This run uses the IHP SG13G2 PDK with a modified .lib file. The gates' delay, capacitance and power values were changed, so the results differ from those of the original IHP SG13G2. The other PDK files (.lef, .gds, wire RC) are unchanged.

`src/rtl/vec_writeback.sv`:
```
// vec_writeback: scratchpad owner and write-back sequencer for the vector unit.
// Holds the working memory, exposes it flat, and commits each latched result
// one word per cycle starting at the requested destination address.
// Optional feature macro: VEC_WRITEBACK_PENDING_EN (one-deep pending request).
module vec_writeback #(
  parameter int unsigned NUM_SIZE        = 16,
  parameter int unsigned VEC_BUFFER_LEN  = 8,
  parameter int unsigned WORDS_IN_MEMORY = 32
) (
  input  logic                                  clk,
  input  logic                                  rst,
  input  logic [VEC_BUFFER_LEN*NUM_SIZE-1:0]    flat_vec_buffer,
  input  logic                                  copy_req,
  input  logic [$clog2(WORDS_IN_MEMORY)-1:0]    dest,
  input  logic [$clog2(VEC_BUFFER_LEN)-1:0]     length,
  input  logic                                  host_we,
  input  logic [$clog2(WORDS_IN_MEMORY)-1:0]    host_addr,
  input  logic [NUM_SIZE-1:0]                   host_data,
  output logic                                  host_ready,
  output logic [WORDS_IN_MEMORY*NUM_SIZE-1:0]   flat_memory,
  output logic                                  busy,
  output logic                                  done
);

  localparam int unsigned AW = $clog2(WORDS_IN_MEMORY);
  localparam int unsigned IW = $clog2(VEC_BUFFER_LEN);

  typedef enum logic [1:0] {
    S_IDLE  = 2'd0,
    S_WRITE = 2'd1,
    S_DONE  = 2'd2
  } state_t;

  // Latched transfer: result words, destination and index of the last word.
  // A length of 0 maps naturally to last index VEC_BUFFER_LEN-1 by wrap.
  typedef struct packed {
    logic [VEC_BUFFER_LEN-1:0][NUM_SIZE-1:0] data;
    logic [AW-1:0]                           dest;
    logic [IW-1:0]                           last;
  } xfer_t;

  state_t  state_q, state_d;
  logic    req_q;
  xfer_t   xfer_q, xfer_d;
  logic [IW-1:0] k_q, k_d;
  logic    busy_q, done_q, host_ready_q;
  logic [WORDS_IN_MEMORY-1:0][NUM_SIZE-1:0] mem_q;

  logic          start_c;
  xfer_t         new_c;
  logic          wr_en_c;
  logic [AW-1:0] wr_addr_c;
  logic [NUM_SIZE-1:0] wr_data_c;

`ifdef VEC_WRITEBACK_PENDING_EN
  logic  pend_vld_q, pend_vld_d;
  xfer_t pend_q, pend_d;
`endif

  // Rising edge of the level copy flag is the only thing that starts a transfer.
  assign start_c = copy_req && !req_q;

  // Snapshot candidate built straight from the vector-unit outputs.
  assign new_c = '{data: flat_vec_buffer,
                   dest: dest,
                   last: IW'(length - IW'(1))};

  assign flat_memory = mem_q;
  assign busy        = busy_q;
  assign done        = done_q;
  assign host_ready  = host_ready_q;

  // Next-state, sequencer bookkeeping and the single memory write port.
  always_comb begin
    state_d   = state_q;
    xfer_d    = xfer_q;
    k_d       = k_q;
    wr_en_c   = 1'b0;
    wr_addr_c = host_addr;
    wr_data_c = host_data;
`ifdef VEC_WRITEBACK_PENDING_EN
    pend_vld_d = pend_vld_q;
    pend_d     = pend_q;
`endif

    unique case (state_q)
      S_IDLE: begin
        // Host owns the write port only while the sequencer is idle.
        if (host_we && host_ready_q) begin
          wr_en_c = 1'b1;
        end
        if (start_c) begin
          xfer_d  = new_c;
          k_d     = '0;
          state_d = S_WRITE;
        end
      end

      S_WRITE: begin
        wr_en_c   = 1'b1;
        wr_addr_c = xfer_q.dest + AW'(k_q);
        wr_data_c = xfer_q.data[k_q];
        k_d       = IW'(k_q + IW'(1));
        if (k_q == xfer_q.last) begin
          state_d = S_DONE;
        end
`ifdef VEC_WRITEBACK_PENDING_EN
        if (start_c) begin
          pend_vld_d = 1'b1;
          pend_d     = new_c;
        end
`endif
      end

      S_DONE: begin
        state_d = S_IDLE;
`ifdef VEC_WRITEBACK_PENDING_EN
        // A request arriving now is newer than any stored one, so it wins.
        if (start_c) begin
          xfer_d     = new_c;
          k_d        = '0;
          pend_vld_d = 1'b0;
          state_d    = S_WRITE;
        end else if (pend_vld_q) begin
          xfer_d     = pend_q;
          k_d        = '0;
          pend_vld_d = 1'b0;
          state_d    = S_WRITE;
        end
`endif
      end

      default: begin
        state_d = S_IDLE;
      end
    endcase
  end

  // State, snapshot and registered status outputs.
  always_ff @(posedge clk or posedge rst) begin
    if (rst) begin
      state_q      <= S_IDLE;
      req_q        <= 1'b0;
      xfer_q       <= '0;
      k_q          <= '0;
      busy_q       <= 1'b0;
      done_q       <= 1'b0;
      host_ready_q <= 1'b1;
    end else begin
      state_q      <= state_d;
      req_q        <= copy_req;
      xfer_q       <= xfer_d;
      k_q          <= k_d;
      busy_q       <= (state_d != S_IDLE);
      done_q       <= (state_d == S_DONE);
      host_ready_q <= (state_d == S_IDLE);
    end
  end

`ifdef VEC_WRITEBACK_PENDING_EN
  // One-deep pending request storage.
  always_ff @(posedge clk or posedge rst) begin
    if (rst) begin
      pend_vld_q <= 1'b0;
      pend_q     <= '0;
    end else begin
      pend_vld_q <= pend_vld_d;
      pend_q     <= pend_d;
    end
  end
`endif

  // Working memory; writes are visible on flat_memory right after the edge.
  always_ff @(posedge clk or posedge rst) begin
    if (rst) begin
      mem_q <= '0;
    end else if (wr_en_c) begin
      mem_q[wr_addr_c] <= wr_data_c;
    end
  end

endmodule

```
`config.mk`:
```
export PLATFORM = ihp-sg13g2
export DESIGN_NAME = vec_writeback
export DESIGN_NICKNAME = d
export VERILOG_FILES = /design/src/rtl/vec_writeback.sv
export SDC_FILE = /design/constraint.sdc
export NUM_CORES = 1
export LEC_CHECK = 0
export ABC_AREA = 1
export BUFFER_PORTS_ARGS = -buffer_cell sg13g2_buf_1
export CAP_MARGIN = 20
export CORE_ASPECT_RATIO = 0.9
export CORE_MARGIN = 17
export CORE_UTILIZATION = 40
export CTS_CLUSTER_SIZE = 4
export DETAILED_ROUTE_END_ITERATION = 10
export LIB_FILES = /design/modified/sg13g2_stdcell_typ_1p20V_25C.lib
export PLACE_DENSITY = 0.64
export SYNTH_ARGS = -nofsm -noshare
export SYNTH_HDL_FRONTEND = slang
export SYNTH_SLANG_ARGS = --single-unit
```
`constraint.sdc`:
```
create_clock -name clk -period 26.1 [get_ports clk]
set_input_delay 6.525 -clock clk [delete_from_list [all_inputs] [get_ports clk]]
set_output_delay 6.525 -clock clk [all_outputs]
set_load 0.05 [all_outputs]
```
`ihp-sg13g2_excerpts/config.mk`:
```
# From ihp-sg13g2/config.mk (excerpt)
# A value set with ?= is a default, which the design's own settings replace.
export DONT_USE_CELLS += \
sg13g2_lgcp_1 \
sg13g2_sighold \
sg13g2_slgcp_1 \
sg13g2_dfrbp_2
export IO_PLACER_V ?= Metal2
export IO_PLACER_H ?= Metal3
export MIN_ROUTING_LAYER    ?= Metal2
export MAX_ROUTING_LAYER    ?= Metal5
```
`ihp-sg13g2_excerpts/tech.lef`:
```
# From ihp-sg13g2/lef/sg13g2_tech.lef (excerpt)
LAYER Metal1
  TYPE ROUTING ;
  DIRECTION HORIZONTAL ;
  PITCH 0.42 ;
  WIDTH 0.16 ;
END Metal1
LAYER Metal2
  TYPE ROUTING ;
  DIRECTION VERTICAL ;
  PITCH 0.48 ;
  WIDTH 0.20 ;
END Metal2
LAYER Metal3
  TYPE ROUTING ;
  DIRECTION HORIZONTAL ;
  PITCH 0.42 ;
  WIDTH 0.20 ;
END Metal3
LAYER Metal4
  TYPE ROUTING ;
  DIRECTION VERTICAL ;
  PITCH 0.48 ;
  WIDTH 0.20 ;
END Metal4
LAYER Metal5
  TYPE ROUTING ;
  DIRECTION HORIZONTAL ;
  PITCH 0.42 ;
  WIDTH 0.20 ;
END Metal5
# From ihp-sg13g2/lef/sg13g2_stdcell.lef (excerpt)
SITE CoreSite
  CLASS CORE ;
  SIZE 0.48 BY 3.78 ;
END CoreSite
```
`ihp-sg13g2_excerpts/setRC.tcl`:
```
# From ihp-sg13g2/setRC.tcl (excerpt)
# kohm/um and pF/um, for estimates until the routed wires are extracted.
set_layer_rc -layer Metal2 -resistance 2.53519E-03 -capacitance 1.69121E-04
set_layer_rc -layer Metal3 -resistance 1.54329E-03 -capacitance 1.82832E-04
set_layer_rc -layer Metal4 -resistance 6.31424E-04 -capacitance 1.66454E-04
set_layer_rc -layer Metal5 -resistance 6.84051E-04 -capacitance 8.57431E-05
set_wire_rc -signal -resistance 2.07259E-03 -capacitance 1.73072E-04
set_wire_rc -clock -resistance 2.48603E-03 -capacitance 1.44812E-04
```
`ihp-sg13g2_excerpts/modified/cells.lib`:
```
/* modified .lib (not the original values) */
/* An excerpt, not the whole library; the values are the modified ones that the flow read. It holds,
   for a selection of cell families, the type with the most instances after synthesis. Some cells of
   the worst setup path after layout are included. Delay tables are given for some arcs of that
   path, cut to the rows and columns near its slews and loads. The other tables are samples, cut to
   their first index points. Everything else is left out. */
/* /design/modified/sg13g2_stdcell_typ_1p20V_25C.lib (modified) */
library (sg13g2_stdcell_typ_1p20V_25C) {
  delay_model : table_lookup;
  capacitive_load_unit (1,pf);
  leakage_power_unit : "1pW";
  time_unit : "1ns";
  voltage_unit : "1V";
  input_threshold_pct_fall : 50;
  input_threshold_pct_rise : 50;
  nom_voltage : 1.2;
  output_threshold_pct_fall : 50;
  output_threshold_pct_rise : 50;
  slew_lower_threshold_pct_fall : 20;
  slew_lower_threshold_pct_rise : 20;
  slew_upper_threshold_pct_fall : 80;
  slew_upper_threshold_pct_rise : 80;
  power_lut_template (POWER_7x7ds1) {
    variable_1 : input_transition_time;
    variable_2 : total_output_net_capacitance;
  }
  lu_table_template (TIMING_DELAY_7x7ds1) {
    variable_1 : input_net_transition;
    variable_2 : total_output_net_capacitance;
  }
  power_lut_template (passive_POWER_7x1ds1) {
    variable_1 : input_transition_time;
  }
  cell (sg13g2_a21oi_1) {
    area : 9.072;
    cell_leakage_power : 170.571;
    pin (Y) {
      direction : "output";
      function : "!((A1*A2)+B1)";
      timing () {
        related_pin : "A1";
        timing_sense : negative_unate;
        timing_type : combinational;
        cell_rise (TIMING_DELAY_7x7ds1) {
          index_1 ("0.0186, 0.0966");
          index_2 ("0.001, 0.0234, 0.039");
          values ( \
            "0.0656743, 0.250184, 0.37623", \
            "0.101707, 0.295627, 0.422267" \
          );
        }
      }
    }
    pin (A1) {
      direction : "input";
      capacitance : 0.0029235;
      rise_capacitance : 0.00289634;
      fall_capacitance : 0.00295066;
    }
    pin (A2) {
      direction : "input";
      capacitance : 0.00295801;
      rise_capacitance : 0.00300295;
      fall_capacitance : 0.00291307;
    }
    pin (B1) {
      direction : "input";
      capacitance : 0.00279194;
      rise_capacitance : 0.00286034;
      fall_capacitance : 0.00272356;
    }
  }
  cell (sg13g2_buf_1) {
    area : 7.2576;
    cell_leakage_power : 136.793;
    pin (X) {
      direction : "output";
      function : "A";
      timing () {
        related_pin : "A";
        timing_sense : positive_unate;
        timing_type : combinational;
        cell_fall (TIMING_DELAY_7x7ds1) {
          index_1 ("0.0186, 0.0966, 0.174, 0.3294, 0.6408");
          index_2 ("0.001, 0.0234, 0.039, 0.0648");
          values ( \
            "0.0384698, 0.0787604, 0.104225, 0.146123", \
            "0.0624013, 0.103759, 0.129272, 0.171203", \
            "0.0769573, 0.119329, 0.144921, 0.186964", \
            "0.0968893, 0.14205, 0.167573, 0.209663", \
            "0.123129, 0.173209, 0.198757, 0.240747" \
          );
        }
      }
    }
    pin (A) {
      direction : "input";
      capacitance : 0.00212759;
      rise_capacitance : 0.00215517;
      fall_capacitance : 0.00210001;
    }
  }
  cell (sg13g2_dfrbpq_1) {
    area : 48.9888;
    cell_leakage_power : 576.883;
    pin (Q) {
      direction : "output";
      function : "IQ";
      timing () {
        related_pin : "CLK";
        timing_sense : non_unate;
        timing_type : rising_edge;
        cell_rise (TIMING_DELAY_7x7ds1) {
          index_1 ("0.0186, 0.0966");
          index_2 ("0.001, 0.0234, 0.039");
          values ( \
            "0.134428, 0.190538, 0.22779", \
            "0.166739, 0.223344, 0.260695" \
          );
        }
      }
    }
    pin (CLK) {
      direction : "input";
      capacitance : 0.00196647;
      rise_capacitance : 0.00210824;
      fall_capacitance : 0.00180108;
      internal_power () {
        rise_power (passive_POWER_7x1ds1) {
          index_1 ("0.0186, 0.0966");
          values ( \
            "0.00950025, 0.00916803" \
          );
        }
      }
    }
    pin (D) {
      direction : "input";
      capacitance : 0.00100793;
      rise_capacitance : 0.00100077;
      fall_capacitance : 0.0010151;
    }
    pin (RESET_B) {
      direction : "input";
      capacitance : 0.00361153;
      rise_capacitance : 0.00361858;
      fall_capacitance : 0.00360565;
    }
    ff (IQ,IQN) {
      clear : "RESET_B'";
      clocked_on : "CLK";
      next_state : "D";
    }
  }
  cell (sg13g2_inv_1) {
    area : 5.4432;
    cell_leakage_power : 124.746;
    pin (Y) {
      direction : "output";
      function : "!(A)";
      timing () {
        related_pin : "A";
        timing_sense : negative_unate;
        timing_type : combinational;
        cell_rise (TIMING_DELAY_7x7ds1) {
          index_1 ("0.0186, 0.0966");
          index_2 ("0.001, 0.0234, 0.039");
          values ( \
            "0.0275567, 0.113762, 0.171704", \
            "0.0533768, 0.170688, 0.230938" \
          );
        }
      }
    }
    pin (A) {
      direction : "input";
      capacitance : 0.00309685;
      rise_capacitance : 0.00315274;
      fall_capacitance : 0.00304097;
    }
  }
  cell (sg13g2_mux2_1) {
    area : 18.144;
    cell_leakage_power : 342.411;
    pin (X) {
      direction : "output";
      function : "(!S*A0)+(S*A1)";
      timing () {
        related_pin : "A0";
        timing_sense : positive_unate;
        timing_type : combinational;
        cell_rise (TIMING_DELAY_7x7ds1) {
          index_1 ("0.0186, 0.0966, 0.174");
          index_2 ("0.001, 0.0234");
          values ( \
            "0.0785401, 0.148746", \
            "0.113845, 0.184382", \
            "0.13787, 0.209294" \
          );
        }
      }
      internal_power () {
        related_pin : "S";
        rise_power (POWER_7x7ds1) {
          index_1 ("0.0186, 0.0966, 0.174");
          index_2 ("0.001, 0.0234, 0.039");
          values ( \
            "0.00671681, 0.00699845, 0.0070188", \
            "0.00664922, 0.00691658, 0.0069598", \
            "0.00662613, 0.0068411, 0.00688668" \
          );
        }
      }
    }
    pin (A0) {
      direction : "input";
      capacitance : 0.00214102;
      rise_capacitance : 0.00217372;
      fall_capacitance : 0.00210832;
    }
    pin (A1) {
      direction : "input";
      capacitance : 0.00222115;
      rise_capacitance : 0.00225371;
      fall_capacitance : 0.00218859;
    }
    pin (S) {
      direction : "input";
      capacitance : 0.00388874;
      rise_capacitance : 0.00392437;
      fall_capacitance : 0.0038531;
    }
  }
  cell (sg13g2_nand2_1) {
    area : 7.2576;
    cell_leakage_power : 95.0574;
    pin (Y) {
      direction : "output";
      function : "!(A*B)";
      timing () {
        related_pin : "B";
        timing_sense : negative_unate;
        timing_type : combinational;
        cell_rise (TIMING_DELAY_7x7ds1) {
          index_1 ("0.0186, 0.0966, 0.174");
          index_2 ("0.001, 0.0234");
          values ( \
            "0.0360116, 0.122722", \
            "0.0710418, 0.181523", \
            "0.0896755, 0.228616" \
          );
        }
      }
    }
    pin (A) {
      direction : "input";
      capacitance : 0.00219331;
      rise_capacitance : 0.00222501;
      fall_capacitance : 0.00216161;
    }
    pin (B) {
      direction : "input";
      capacitance : 0.00226337;
      rise_capacitance : 0.00235298;
      fall_capacitance : 0.00217375;
    }
  }
  cell (sg13g2_nand3_1) {
    area : 9.072;
    pin (Y) {
      direction : "output";
      function : "!(A*B*C)";
      timing () {
        related_pin : "C";
        timing_sense : negative_unate;
        timing_type : combinational;
        cell_fall (TIMING_DELAY_7x7ds1) {
          index_1 ("0.3294, 0.6408");
          index_2 ("0.039, 0.0648");
          values ( \
            "0.537936, 0.752298", \
            "0.656103, 0.88691" \
          );
        }
      }
    }
    pin (A) {
      direction : "input";
      capacitance : 0.00218863;
      rise_capacitance : 0.00221596;
      fall_capacitance : 0.00216129;
    }
    pin (B) {
      direction : "input";
      capacitance : 0.00228721;
      rise_capacitance : 0.00236733;
      fall_capacitance : 0.00220709;
    }
    pin (C) {
      direction : "input";
      capacitance : 0.00226417;
      rise_capacitance : 0.00235619;
      fall_capacitance : 0.00217215;
    }
  }
  cell (sg13g2_nor2_1) {
    area : 7.2576;
    cell_leakage_power : 137.653;
    pin (Y) {
      direction : "output";
      function : "!(A+B)";
      internal_power () {
        related_pin : "B";
        rise_power (POWER_7x7ds1) {
          index_1 ("0.0186, 0.0966");
          index_2 ("0.001, 0.0234, 0.039");
          values ( \
            "0.00135263, 0.00160562, 0.00160714", \
            "0.00130212, 0.00145224, 0.00147375" \
          );
        }
      }
    }
    pin (A) {
      direction : "input";
      capacitance : 0.00276702;
      rise_capacitance : 0.00274108;
      fall_capacitance : 0.00279295;
    }
    pin (B) {
      direction : "input";
      capacitance : 0.00265634;
      rise_capacitance : 0.00272342;
      fall_capacitance : 0.00258926;
    }
  }
  cell (sg13g2_nor2b_1) {
    area : 9.072;
    pin (Y) {
      direction : "output";
      function : "!(A+!B_N)";
      timing () {
        related_pin : "B_N";
        timing_sense : positive_unate;
        timing_type : combinational;
        cell_rise (TIMING_DELAY_7x7ds1) {
          index_1 ("0.0186, 0.0966");
          index_2 ("0.0234, 0.039, 0.0648");
          values ( \
            "0.223519, 0.322293, 0.485498", \
            "0.260684, 0.359762, 0.523131" \
          );
        }
      }
    }
    pin (A) {
      direction : "input";
      capacitance : 0.00266037;
      rise_capacitance : 0.00272762;
      fall_capacitance : 0.00259312;
    }
    pin (B_N) {
      direction : "input";
      capacitance : 0.002062;
      rise_capacitance : 0.00208948;
      fall_capacitance : 0.00203452;
    }
  }
  cell (sg13g2_nor3_1) {
    area : 9.072;
    pin (Y) {
      direction : "output";
      function : "!(A+B+C)";
      timing () {
        related_pin : "C";
        timing_sense : negative_unate;
        timing_type : combinational;
        cell_rise (TIMING_DELAY_7x7ds1) {
          index_1 ("0.0186, 0.0966, 0.174");
          index_2 ("0.001, 0.0234, 0.039");
          values ( \
            "0.060467, 0.281493, 0.431769", \
            "0.0879208, 0.313852, 0.464717", \
            "0.106037, 0.347212, 0.497732" \
          );
        }
      }
    }
    pin (A) {
      direction : "input";
      capacitance : 0.00273999;
      rise_capacitance : 0.00270282;
      fall_capacitance : 0.00277716;
    }
    pin (B) {
      direction : "input";
      capacitance : 0.00275026;
      rise_capacitance : 0.00274151;
      fall_capacitance : 0.00275901;
    }
    pin (C) {
      direction : "input";
      capacitance : 0.00263787;
      rise_capacitance : 0.00270832;
      fall_capacitance : 0.00256742;
    }
  }
  cell (sg13g2_o21ai_1) {
    area : 9.072;
    cell_leakage_power : 131.706;
    pin (Y) {
      direction : "output";
      function : "!((A1+A2)*B1)";
      timing () {
        related_pin : "A1";
        timing_sense : negative_unate;
        timing_type : combinational;
        cell_rise (TIMING_DELAY_7x7ds1) {
          index_1 ("0.0186, 0.0966");
          index_2 ("0.001, 0.0234");
          values ( \
            "0.0701836, 0.234808", \
            "0.100116, 0.268834" \
          );
        }
      }
    }
    pin (A1) {
      direction : "input";
      capacitance : 0.00354013;
      rise_capacitance : 0.00363739;
      fall_capacitance : 0.00344287;
    }
    pin (A2) {
      direction : "input";
      capacitance : 0.00350763;
      rise_capacitance : 0.00370392;
      fall_capacitance : 0.00331134;
    }
    pin (B1) {
      direction : "input";
      capacitance : 0.00337011;
      rise_capacitance : 0.0034646;
      fall_capacitance : 0.00327562;
    }
  }
  cell (sg13g2_xnor2_1) {
    area : 14.5152;
    cell_leakage_power : 204.505;
    pin (Y) {
      direction : "output";
      function : "!(A^B)";
      timing () {
        related_pin : "A";
        timing_sense : non_unate;
        timing_type : combinational;
        cell_rise (TIMING_DELAY_7x7ds1) {
          index_1 ("0.0186, 0.0966");
          index_2 ("0.001, 0.0234");
          values ( \
            "0.070171, 0.240475", \
            "0.1057, 0.281972" \
          );
        }
      }
    }
    pin (A) {
      direction : "input";
      capacitance : 0.00545314;
      rise_capacitance : 0.00548533;
      fall_capacitance : 0.00542094;
    }
    pin (B) {
      direction : "input";
      capacitance : 0.00493566;
      rise_capacitance : 0.00495632;
      fall_capacitance : 0.004915;
    }
  }
}
```
# results with the modified .lib
# Cells and area after synthesis, for the excerpt's cell types
synth_cells_by_type:
  columns: ["lib_cell", "n", "total_area_um2"]
  rows:
  - ["nor2_1", 892, 6473.8]
  - ["dfrbpq_1", 656, 32136.7]
  - ["inv_1", 306, 1665.6]
  - ["nor2b_1", 299, 2712.5]
  - ["nor3_1", 278, 2522.0]
  - ["buf_1", 131, 950.7]
  - ["mux2_1", 101, 1832.5]
  - ["o21ai_1", 74, 671.3]
  - ["nand2_1", 62, 450.0]
  - ["a21oi_1", 35, 317.5]
  - ["nand3_1", 18, 163.3]
  - ["xnor2_1", 5, 72.6]
  - ["other types (16)", 416, 5941.9]
  - ["total", 3273, 55910.5]

# Worst setup path after layout, arc by arc
# Loads are pin plus wire capacitance. Wire resistance can move a delay away from a plain table lookup.
layout_launch:
  kind: "input to register"
  port_arrival_ns: 6.5250
layout_arcs:
  columns: ["lib_cell", "arc", "edges", "input_wire_delay_ns", "in_slew_ns", "load_pF", "cell_delay_ns"]
  rows:
  - ["buf_1", "A -> X", "fall -> fall", 0.0000, 0.0001, 0.0218, 0.0698]
  - ["nand2_1", "B -> Y", "fall -> rise", 0.0006, 0.0551, 0.0026, 0.0593]
  - ["nor2b_1", "B_N -> Y", "rise -> rise", 0.0000, 0.0800, 0.0550, 0.4516]
  - ["nand3_1", "C -> Y", "rise -> fall", 0.0030, 0.5052, 0.0464, 0.6667]
  - ["buf_1", "A -> X", "fall -> fall", 0.0022, 0.5796, 0.0431, 0.1983]
  - ["buf_1", "A -> X", "fall -> fall", 0.0005, 0.1042, 0.0297, 0.1154]
  - ["buf_1", "A -> X", "fall -> fall", 0.0003, 0.0715, 0.0292, 0.1049]
  - ["buf_1", "A -> X", "fall -> fall", 0.0004, 0.0705, 0.0264, 0.1001]
  - ["nor3_1", "C -> Y", "fall -> rise", 0.0003, 0.0642, 0.0062, 0.1282]
  - ["nor2_1", "A -> Y", "rise -> fall", 0.0001, 0.1392, 0.0029, 0.0735]
layout_capture:
  arrival_ns: 8.5001
  t_required_ns: 26.2686
  setup_slack_ns: 17.7685

# results with the modified .lib
==> results.ini <==
[global_route]
antenna_found_initial=1
grt.total_usage_pct=11.9
grt_first_pass_wirelength_mm=220
grt_pass1_vias=26300
grt_start_max_net_pins=17
gr-total-overflow=0

[floorplan]
ios=676
coreArea_sq_um=138000
fp.dieH_um=389
die_width_um=428
tap_cells=0
start_util_pct=40.4
rows=93
die-area_sq_um=166000

[setup_path]
max_stage_delay_ps=670
cp.arrival_ps=8500
rr_startpoint=state_q[0]
slowest_stage=nand3_1
critPathBufInv=5
path_cells=buf_1 -> nand2_1 -> nor2b_1 -> nand3_1 -> buf_1 -> buf_1 -> buf_1 -> buf_1 -> nor3_1 -> nor2_1
worstSetupPathType=in2reg
ff2ff_path_depth=12
required_ps=26270
critical-path-top-delay-family=simple AND/OR/NAND/NOR gates
endpoint_kind=flip-flop
path_common_cell=buf_1
startpoint_type=primary input
rrSetupSlack_ps=23110
r2r_end=flat_memory[137]
crit_fanout=7

[synth]
syn_area_sq_um=55900
synth_cells=3273
synth_top_area_cell=dfrbpq_1
yosysTopAreaCellShare_pct=57.5
ys_ff_latch=656
ys_seq_area_share_pct=57.5
synth_cell_type_count=28
syn_area_per_cell_sq_um=17.1
yosys_warnings=1
syn_nets=3434
yosys-top-cells-area=dfrbpq_1 (57%), nor2_1 (12%), nor2b_1 (4.9%)

[min_path]
hold_class=reg2reg
hold_path_depth=2
holdPathEnd=flat_memory[71]
hold_start=flat_memory[71]

[placed_design]
place_inst=4093
dp_hpwl_mm=121
numPortBuffers=675
routabilityCongestion=0.575

[timing]
max_freq_mhz=120
tns_ps=0
finalSetupViolCount=0
slew_headroom_pct=52.9
fin_worst_skew_ps=10.6
drv_fanout=1
fin_crit_sh_pct=31.9
worstMarginPinSlew_ps=1180
post-route-min-period_ps=8330
rsz0062_at_grt=no
finalMaxSlewViolations=0
hold_violations=0
hold_slack_ps=272

[drt]
drt-total-wl_mm=156
remaining_drc_errors=0
wl_per_cell_um=36.1
dr.pass1.iters=5
wl_metal4_mm=3.17
drtIter0Drc=1246
vias=24800
postRouteAntennaNets=0
wl_metal3_mm=78.2
drt-metal2-wl_mm=74.3
highest-signal-layer=Metal5
via_per_inst=5.74

[cts]
cts_tree=done
clkSinkCount=656
path_clk_slew_ps=10
cts_max_path_buffers=4
cts_hold_buf=0
ctsResizeCount=0
cts_root_buf=buf_16
numCtsBuffers=213
insertion_delay_ps=280
htreeDepth=5
postCtsSetupBuffers=0

[cells_and_area]
fillers=7789
fin_cells=4311
final_nets=4469
final_cell_mix=buf_1 (1101), nor2_1 (892), dfrbpq_1 (656)
drive_gt1_share_pct=9.88
layout_commonest_cell=buf_1
area.growth.synth_to_final_pct=25.0

[outcome]
violations=max-fanout violations
status=finished with violations

[power]
ir_worst_vdd_v=0.00123
total_power_w=0.00525
power_density_nw_per_um2=75.1
leakage_nw=5550

[job]
drv_cap=0

-- metrics by stage --
step | utilization, % | area, sq um | worst slack (ps)
floorplan | - | 55900 | 9160
global placement | 43.4 | 60100 | 17490
detailed placement | 43.4 | 60100 | 17450
CTS | 50.5 | 69900 | 17820
global route | 50.5 | 69900 | 17590
finish | 50.5 | 69900 | 17770
-- sequential cells by signal, summed over array words and instances, names as in the netlist --
name and cells:
done 1, flat_memory 512, busy 1, xfer_q 136
state_q 1, req_q 1, host_ready 1, k_q 3
-- final cells by class --
class	count	area, sq um	area share, %
diodes	1	5.44	0.00779
flip-flops and latches	656	32100	46.0
multi-input cells	2027	18200	26.1
repair buffers	1101	7990	11.4
clock buffers	217	9840	14.1
inverters	309	1690	2.41
-- tightest hold or removal path: stages, from the launching register on --
cell and delay [ps]:
dfrbpq_1 140, nor2_1 60, nor2_1 30
-- synth_stat cells (all sizes together) --
master	count
a21oi	35
nor3	299
o21ai	74
mux2	101
xnor2	5
a21o	14
nand2	81
a22oi	7
buf	281
nor4	35
dfrbpq	656
nor2b	302
nand3	18
inv	309
nor2	1053
xor2	1
nand2b	2
-- cells by family (layout without fill, tap and decap cells) --
family / after synthesis / in the layout / share of synthesized area, %
AND/OR/NAND/NOR: 1790 / 1790 / 27.0
flip-flops: 656 / 656 / 57.5
buffers and inverters: 590 / 1627 / 9.90
AO/OA/AOI/OAI: 130 / 130 / 2.22
multiplexers: 101 / 101 / 3.28
XOR/XNOR: 6 / 6 / 0.156
other: 0 / 1 / 0
-- power breakdown --
part / switching [W] / internal, W
clock network: 0.000391 / 0.00113
logic: 0.00143 / 0.000365
registers: 0.000216 / 0.00171
total: 0.00203 / 0.00321
-- worst max-delay path by stage --
stage | from | end | slack (ps) | cells after the start
2_1_floorplan | rst | busy | 9160 | 1
3_3_place_gp | host_we | flat_memory[291] | 17490 | 10
3_5_place_dp | host_we | flat_memory[297] | 17450 | 10
4_1_cts | host_we | flat_memory[291] | 17820 | 10
5_1_grt | host_we | flat_memory[291] | 17590 | 10
6_report | host_addr[2] | flat_memory[137] | 17770 | 10
-- metal layers --
metal | vias up | track usage, %
Metal1 | 12700 | -
Metal2 | 11600 | 26.0
Metal3 | 381 | 21.5
Metal4 | 8 | 0.244
Metal5 | - | 0
Note: power is estimated with default switching activity, not from simulation.
